[config.mk]
export PLATFORM = ihp-sg13g2
export DESIGN_NAME = alu_arbiter
export DESIGN_NICKNAME = d
export VERILOG_FILES = /design/src/rtl/alu_arbiter.sv
export SDC_FILE = /design/constraint.sdc
export NUM_CORES = 1
export LEC_CHECK = 0
export BUFFER_PORTS_ARGS = -buffer_cell sg13g2_buf_2
export CAP_MARGIN = 15
export CORE_MARGIN = 24
export CORE_UTILIZATION = 30
export CTS_CLUSTER_DIAMETER = 50
export DETAILED_ROUTE_END_ITERATION = 10
export HOLD_SLACK_MARGIN = 0.12
export MAX_ROUTING_LAYER = Metal4
export PLACE_DENSITY = 0.51
export REMOVE_ABC_BUFFERS = 1
export SYNTH_ARGS = -nofsm -noshare
export SYNTH_HDL_FRONTEND = slang
export SYNTH_SLANG_ARGS = --single-unit
[constraint.sdc]
create_clock -name clk -period 1.46 [get_ports clk]
set_input_delay 0.365 -clock clk [delete_from_list [all_inputs] [get_ports clk]]
set_output_delay 0.365 -clock clk [all_outputs]
set_load 0.02 [all_outputs]
[src/rtl/alu_arbiter.sv]
// Round-robin arbiter sharing one combinational ALU between two requesters.
// Accepted op runs on the ALU for one cycle; the result is held until taken.
module alu_arbiter #(
    parameter int WIDTH = 32
) (
    input  logic             clk,
    input  logic             reset,
    input  logic             req0_valid,
    output logic             req0_ready,
    input  logic [2:0]       req0_op,
    input  logic [WIDTH-1:0] req0_a,
    input  logic [WIDTH-1:0] req0_b,
    input  logic             req1_valid,
    output logic             req1_ready,
    input  logic [2:0]       req1_op,
    input  logic [WIDTH-1:0] req1_a,
    input  logic [WIDTH-1:0] req1_b,
    output logic [2:0]       alu_op,
    output logic [WIDTH-1:0] alu_a,
    output logic [WIDTH-1:0] alu_b,
    input  logic [WIDTH-1:0] alu_result,
    input  logic             alu_carryout,
    input  logic             alu_overflow,
    input  logic             alu_zero,
    output logic             rsp_valid,
    input  logic             rsp_ready,
    output logic             rsp_id,
    output logic [WIDTH-1:0] rsp_result,
    output logic [2:0]       rsp_flags
);

    typedef enum logic [1:0] {
        IDLE,
        EXEC,
        RESP
    } arbState;

    arbState state;
    arbState nextState;
    logic    lastGrant;
    logic    grant;
    logic    accept;

    // Ties and the no-request case both favour the side not served last.
    always_comb begin
        grant = 1'b0;
        unique case (1'b1)
            (req0_valid && !req1_valid): grant = 1'b0;
            (req1_valid && !req0_valid): grant = 1'b1;
            default:                     grant = !lastGrant;
        endcase
    end

    always_comb begin
        nextState  = state;
        req0_ready = 1'b0;
        req1_ready = 1'b0;
        accept     = 1'b0;
        case (state)
            IDLE: begin
                req0_ready = !reset && !grant;
                req1_ready = !reset && grant;
                accept     = !reset && (grant ? req1_valid : req0_valid);
                if (accept) begin
                    nextState = EXEC;
                end
            end
            EXEC: nextState = RESP;
            RESP: begin
                if (rsp_ready) begin
                    nextState = IDLE;
                end
            end
            default: nextState = IDLE;
        endcase
    end

    always_ff @(posedge clk) begin
        if (reset) begin
            state <= IDLE;
        end else begin
            state <= nextState;
        end
    end

    assign rsp_valid = (state == RESP);

    // Operand registers drive the ALU directly, so it only sees changes on accept.
    always_ff @(posedge clk) begin
        if (reset) begin
            alu_op     <= '0;
            alu_a      <= '0;
            alu_b      <= '0;
            rsp_id     <= 1'b0;
            lastGrant  <= 1'b1;
            rsp_result <= '0;
            rsp_flags  <= '0;
        end else begin
            if (accept) begin
                alu_op    <= grant ? req1_op : req0_op;
                alu_a     <= grant ? req1_a : req0_a;
                alu_b     <= grant ? req1_b : req0_b;
                rsp_id    <= grant;
                lastGrant <= grant;
            end
            if (state == EXEC) begin
                rsp_result <= alu_result;
                rsp_flags  <= {alu_carryout, alu_overflow, alu_zero};
            end
        end
    end

endmodule
==> flow_summary_export.csv, run 1 <==
group,metric,value,unit
outcome,status,"finished, violations left",
outcome,violations,"max-fanout violations",
logic_synthesis,yosysMostFrequentCell,"nand4_1",
clocking,clockRootBuffer,"buf_8",
final_layout,fillers,2058,
power_and_ir_drop,leakagePower,1190,nW
worst_hold_path,worstHoldPathType,"in2reg",
sta,finalClockSkew,13.6,ps
logic_synthesis,synth_top_cells_by_area,"dfrbpq_1 (52%), nand4_1 (15%), nand3b_1 (8.6%)",
logic_synthesis,yosys_warnings,1,
logic_synthesis,ys_seq_elements,106,
placement,dpl.hpwl,26800,um
clocking,clkLatencyLatePin,310,ps
setup_path,cp_slowest_stage_delay,220,ps
sta,setup_viol,0,
floorplanning,die_area,52900,um^2
power_and_ir_drop,power_density,577,nW/um^2
setup_path,slowest_stage,"dfrbpq_2",
setup_path,crit_fanout,7,
drt,firstDrtPassIters,4,
final_layout,drive_gt1_share,32.8,%
logic_synthesis,yosys.area.top_type,"dfrbpq_1",
logic_synthesis,yosys-top-cells-count,"nand4_1 (134), dfrbpq_1 (106), nand2_1 (71), nand3_1 (67), nand3b_1 (67)",
setup_path,required,1100,ps
clocking,cts_max_level,4,
setup_path,cp-end-kind,"output port",
setup_path,crit_type,"reg2out",
drt,vias,5679,
drt,ant_nets,0,
logic_synthesis,synthCells,574,
logic_synthesis,netlist_area,9950,um^2
global_routing,grt_use_total,10.8,%
sta,rsz0062_at_grt,"no",
clocking,cts_tree,"built",
sta,setup_ws,102,ps
drt,vias_per_cell,5.47,
logic_synthesis,yosysUniqueCellTypes,21,
setup_path,crit_arrival,990,ps
floorplanning,start_util,30.8,%
global_routing,grt_start_max_net_pins,17,
sta,post-route-period-util,93.0,%
logic_synthesis,synth_flop_cell,"dfrbpq_1",
final_layout,antennaDiodeCount,0,
floorplanning,nWellTaps,0,
drt,wl,31600,um
logic_synthesis,syn-mean-instance-area,17.3,um^2
setup_path,crit_path_cell_trace,"nor3_2 -> buf_8 -> and2_1 -> buf_2",
logic_synthesis,yosysSeqAreaShare,52.2,%
floorplanning,rows,47,
sta,slew_violations,0,
sta,hold_violations,0,
floorplanning,die_w,230,um
sta,tightest_slew,201,ps
clocking,clock-sinks,106,
setup_path,path_buf_inv,2,
sta,max_freq,0.737,GHz
sta,fin_crit,1360,ps
power_and_ir_drop,ir_drop,0.00861,V
floorplanning,core_area,32300,um^2
clocking,clkTransAtPathRegs,30,ps
power_and_ir_drop,total_power,0.00828,W
final_layout,fin_nets,1208,
floorplanning,die_h,230,um
placement,routabilityCongestion,0.752,
clocking,clockBufferDepth,2,
sta,drv_fanout,1,
floorplanning,io_pins,280,
drt,post-route-drc-count,0,
setup_path,start_kind,"flip-flop",
placement,pre_cts_slack,62.1,ps
logic_synthesis,synth_top_area_share,52.2,%
final_layout,area_growth,44.3,%
clocking,postCtsHoldBufs,0,
run,cap_violations,0,
setup_path,cpLargestDelayFamily,"simple AND/OR/NAND/NOR gates",
drt,routedWlPerCell,30.4,um
clocking,cts_buffers,17,
global_routing,antenna_found_initial,0,
drt,drtIter0Drc,251,
placement,io_buffers,279,
global_routing,grt_pass1_vias,6267,
global_routing,grt_pass1_wl,45000,um
global_routing,grt_overflow,0,
sta,max_slew_margin,92.0,%
[state kept, by name, indices dropped and copies added (netlist names)]
| name | count |
|---|---|
| rsp_flags | 3 |
| alu_op | 3 |
| alu_b | 32 |
| state | 2 |
| alu_a | 32 |
| rsp_id | 1 |
| rsp_result | 32 |
| lastGrant | 1 |
[repair_timing]
action                                  in CTS  in global routing
endpoints found under the setup margin       2                  2
setup buffers                                1                  0
gates cloned                                 0                  0
pin swaps                                    1                  1
resized for setup                            0                  3
endpoints found under the hold margin        0                  0
[where the power goes]
group | internal, W | switching, W
clock network | 0.00165 | 0.000879
registers | 0.00433 | 0.000106
logic | 0.000555 | 0.000760
[through the flow]
step / TNS (ps) / instance area (um^2) / util, % / hold slack, ps / cells
after floorplan: -230650 / 9890 / - / 307 / 605
after global placement: 0 / 13600 / 41.9 / 286 / 1014
after detailed placement: 0 / 13600 / 41.9 / 287 / 1014
after CTS: 0 / 14300 / 44.4 / 201 / 1038
after global routing: 0 / 14400 / 44.4 / 186 / 1038
final: 0 / 14400 / 44.4 / 221 / 1038
[kinds of logic after synthesis]
kind of cell           after synthesis  share of synthesized area, %
AOI/OAI and AO/OA                   40                          3.68
buffers and inverters               75                          8.32
DFF                                106                          52.2
other                                1                        0.0730
and+or+nand+nor                    352                          35.7
[worst reg2reg max path, stage by stage, from the launching register on]
cell and delay (ps):
dfrbpq_2 220, nor3_2 160, buf_1 150, buf_2 160, buf_1 180, buf_1 120, nand4_1 130, nand3_1 70
[path summary, 6_finish.rpt]
path	startpoint	endpoint	slack, ps	depth (start not counted)
worst max-delay path	state[0]$_SDFFE_PP0P_	req0_ready	100	4
worst min register to register	rsp_result[9]$_SDFFE_PP0P_	rsp_result[9]$_SDFFE_PP0P_	290	2
worst min-delay path	alu_result[9]	rsp_result[9]$_SDFFE_PP0P_	220	3
worst max register to register	state[0]$_SDFFE_PP0P_	alu_b[2]$_SDFFE_PP0P_	160	7
[layout make-up]
class	instances	area [um^2]	area share [%]
clock buffer	17	749	5.22
clock inverter	6	32.7	0.227
inverter	1	5.44	0.0379
multi-input combinational	392	3920	27.3
sequential	106	5200	36.2
tie	106	769	5.36
timing repair buffer	410	3690	25.7
[cells in the final DEF (no fill, tap or decap)]
| cell | synthesis | routed |
|---|---|---|
| o21ai_1 | 1 | 1 |
| buf_2 | 35 | 308 |
| a21oi_1 | 38 | 38 |
| buf_1 | 21 | 90 |
| dfrbpq_1 | 106 | 104 |
| dfrbpq_2 | 0 | 2 |
| nor2_1 | 2 | 2 |
| nand2b_1 | 3 | 3 |
| nand2_1 | 71 | 71 |
| inv_1 | 1 | 7 |
| buf_4 | 8 | 5 |
| nand3b_1 | 67 | 67 |
| nand3_1 | 67 | 67 |
| buf_16 | 0 | 16 |
| or2_1 | 1 | 1 |
| and2_1 | 2 | 2 |
| nor2b_1 | 3 | 3 |
| nand4_1 | 134 | 134 |
| buf_8 | 10 | 8 |
| nor3_2 | 1 | 1 |
| tiehi | 1 | 106 |
| a21o_1 | 1 | 1 |
| nor3_1 | 1 | 1 |
[metal layers]
metal / GRT usage (%) / vias up / routed length [um] / part of all wire, %
Metal2: 16.8 / 2585 / 14900 / 47
Metal1: - / 3032 / - / -
Metal5: - / - / 0 / 0
Metal3: 14.4 / 62 / 16400 / 52
Metal4: 0 / 0 / 290 / 0.92
Power figures use the tool's default switching activity.
==> run 2, diff against run 1 <==
==> constraint.sdc (replaced) <==
create_clock -name clk -period 1.46 [get_ports clk]
set_input_delay 0.146 -clock clk [delete_from_list [all_inputs] [get_ports clk]]
set_output_delay 0.146 -clock clk [all_outputs]
set_load 0.02 [all_outputs]
==> run 2 against run 1 <==
  * The run still ends with max-fanout violations unresolved
  * Sequential share of layout area shrank 5.7 points
  * Non-clock buffer count grew 162
  * Combinational power grew 26%
  * Wire length grew 9.5%
  * First-iteration DRC count grew 8.8%
  * Design area grew 19%
  * Critical path type is now reg2reg
  * Largest power group unchanged
  * Highest routed layer unchanged
==> flow_summary_export.csv, run 2 (synthesized netlist as in run 1, its figures left out) <==
group,metric,value,unit
floorplanning,core_area,32300,um^2
placement,place_area,13400,um^2
power_and_ir_drop,total_power,0.00861,W
clocking,clkLatencyLatePin,300,ps
clocking,clockBufferDepth,2,
drt,firstDrtPassIters,4,
final_layout,top_regs,"alu_a x32, alu_b x32, rsp_result x32",
clocking,clock-sinks,106,
floorplanning,io_pins,280,
sta,hold_slack,150,ps
floorplanning,nWellTaps,0,
setup_path,crit_arrival,1550,ps
sta,setup_viol,0,
setup_path,start_kind,"flip-flop",
worst_hold_path,hold_path.startpoint,"reset",
final_layout,final_cell_mix,"buf_2 (303), dlygate4sd3_1 (169), nand4_1 (134)",
sta,post-route-period-util,94.1,%
setup_path,r2r_start,"state[0]$_SDFFE_PP0P_",
global_routing,grt_start_max_net_pins,17,
setup_path,cp-end-kind,"flip-flop",
clocking,cts_max_level,4,
sta,hold_violations,0,
placement,dpl.hpwl,26700,um
setup_path,cpLargestDelayFamily,"buffers and inverters",
setup_path,r2r-end,"alu_b[28]$_SDFFE_PP0P_",
setup_path,slowest_stage,"dlygate4sd3_1",
sta,max_freq,0.728,GHz
setup_path,reg2reg_depth,7,
floorplanning,die_h,230,um
setup_path,crit_type,"reg2reg",
placement,io_buffers,279,
worst_hold_path,whs_path_depth,3,
placement,pre_cts_slack,176,ps
floorplanning,die_area,52900,um^2
final_layout,final_common_cell,"buf_2",
setup_path,crit_path_cell_trace,"nor3_2 -> buf_2 -> buf_8 -> buf_2 -> nand4_1 -> nand3_1 -> dlygate4sd3_1",
final_layout,area_growth,71.5,%
clocking,clkTransAtPathRegs,30,ps
sta,setup-tns-final,0,ps
final_layout,drive_gt1_share,28.0,%
placement,routabilityCongestion,0.757,
global_routing,grt_pass1_vias,6905,
global_routing,grt_pass1_wl,50200,um
floorplanning,start_util,30.8,%
sta,drv_fanout,1,
outcome,violations,"max-fanout violations",
outcome,status,"finished, violations left",
sta,setup_ws,86.0,ps
sta,rsz0062_at_grt,"yes",
power_and_ir_drop,power_density,504,nW/um^2
power_and_ir_drop,ir_drop,0.0112,V
setup_path,worst_path_most_repeated_cell,"buf_2",
global_routing,antenna_found_initial,0,
setup_path,path_buf_inv,4,
power_and_ir_drop,leakagePower,1090,nW
setup_path,cp_slowest_stage_delay,370,ps
drt,vias_per_cell,5.41,
sta,max_slew_margin,84.8,%
worst_hold_path,worstHoldPathType,"in2reg",
run,cap_violations,0,
floorplanning,die_w,230,um
setup_path,crit_fanout,8,
global_routing,grt_use_total,11.8,%
drt,routedWlPerCell,28.8,um
drt,post-route-drc-count,0,
sta,slew_violations,0,
clocking,cts_tree,"built",
clocking,clockRootBuffer,"buf_8",
sta,finalClockSkew,5.18,ps
setup_path,required,1640,ps
setup_path,reg2reg_slack,90,ps
floorplanning,rows,47,
drt,vias,6492,
drt,ant_nets,0,
drt,wl,34600,um
sta,tightest_slew,380,ps
worst_hold_path,min_to,"alu_a[11]$_SDFFE_PP0P_",
final_layout,fin_nets,1370,
clocking,cts_buffers,17,
final_layout,stdcell_area,17100,um^2
final_layout,antennaDiodeCount,0,
global_routing,grt_overflow,0,
drt,drtIter0Drc,273,
sta,fin_crit,1370,ps
-- run 2: changes by cell type in the layout (fill, tap and decap cells not counted), sizes merged --
cell and delta:
buf -8, dlygate4sd2 +1, dlygate4sd3 +169
-- run 2: worst min-delay path, delay by kind of cell --
family / cells / cell delay, ps
and+or+nand+nor: 2 / 150
buffers and inverters: 1 / 110
-- run 2: how the worst max path moves through the flow --
stage | start | endpoint | slack [ps] | cells past startpoint
global route | state[0]$_SDFFE_PP0P_ | alu_b[17]$_SDFFE_PP0P_ | -30 | 6
CTS | state[1]$_SDFFE_PP0P_ | alu_a[31]$_SDFFE_PP0P_ | 20 | 7
detailed placement | reset | alu_a[24]$_SDFFE_PP0P_ | 180 | 7
floorplan | state[1]$_SDFFE_PP0P_ | lastGrant$_SDFFE_PP1P_ | -3150 | 3
global placement | reset | alu_a[24]$_SDFFE_PP0P_ | 200 | 7
finish | state[0]$_SDFFE_PP0P_ | alu_b[28]$_SDFFE_PP0P_ | 90 | 7
-- run 2: cell type report --
class	count	area, um^2
Sequential cell	106	5200
Timing Repair Buffer	572	6380
Clock inverter	6	32.7
Fill cell	1819	15300
Multi-Input combinational cell	392	3930
Inverter	1	5.44
Clock buffer	17	749
Tie cell	106	769
-- run 2: per-stage QoR --
step,util [%],std cells
after floorplan,-,605
after CTS,52.5,1197
after global routing,52.8,1200
after detailed placement,41.5,1004
after global placement,41.5,1004
final,52.8,1200
-- run 2: timing repair --
| item | CTS | global route |
|---|---|---|
| endpoints found under the hold margin | 103 | 1 |
| resized for setup | 0 | 23 |
| setup endpoints to repair | 0 | 20 |
| hold buffers | 170 | 1 |
| setup buffers | 0 | 3 |
-- run 2: report_power, final --
group	total (W)	switching, W	internal (W)
Combinational	0.00165	0.000820	0.000829
Clock	0.00253	0.000877	0.00165
Sequential	0.00443	0.000102	0.00433
-- run 2: routing by layer --
metal   part of all wire, %  wire length [um]  global-route usage, %
Metal2                   48             16800                   19.6
Metal3                   49             16800                   14.7
Metal4                  2.8               972                  0.401
Metal5                    0                 0                      -
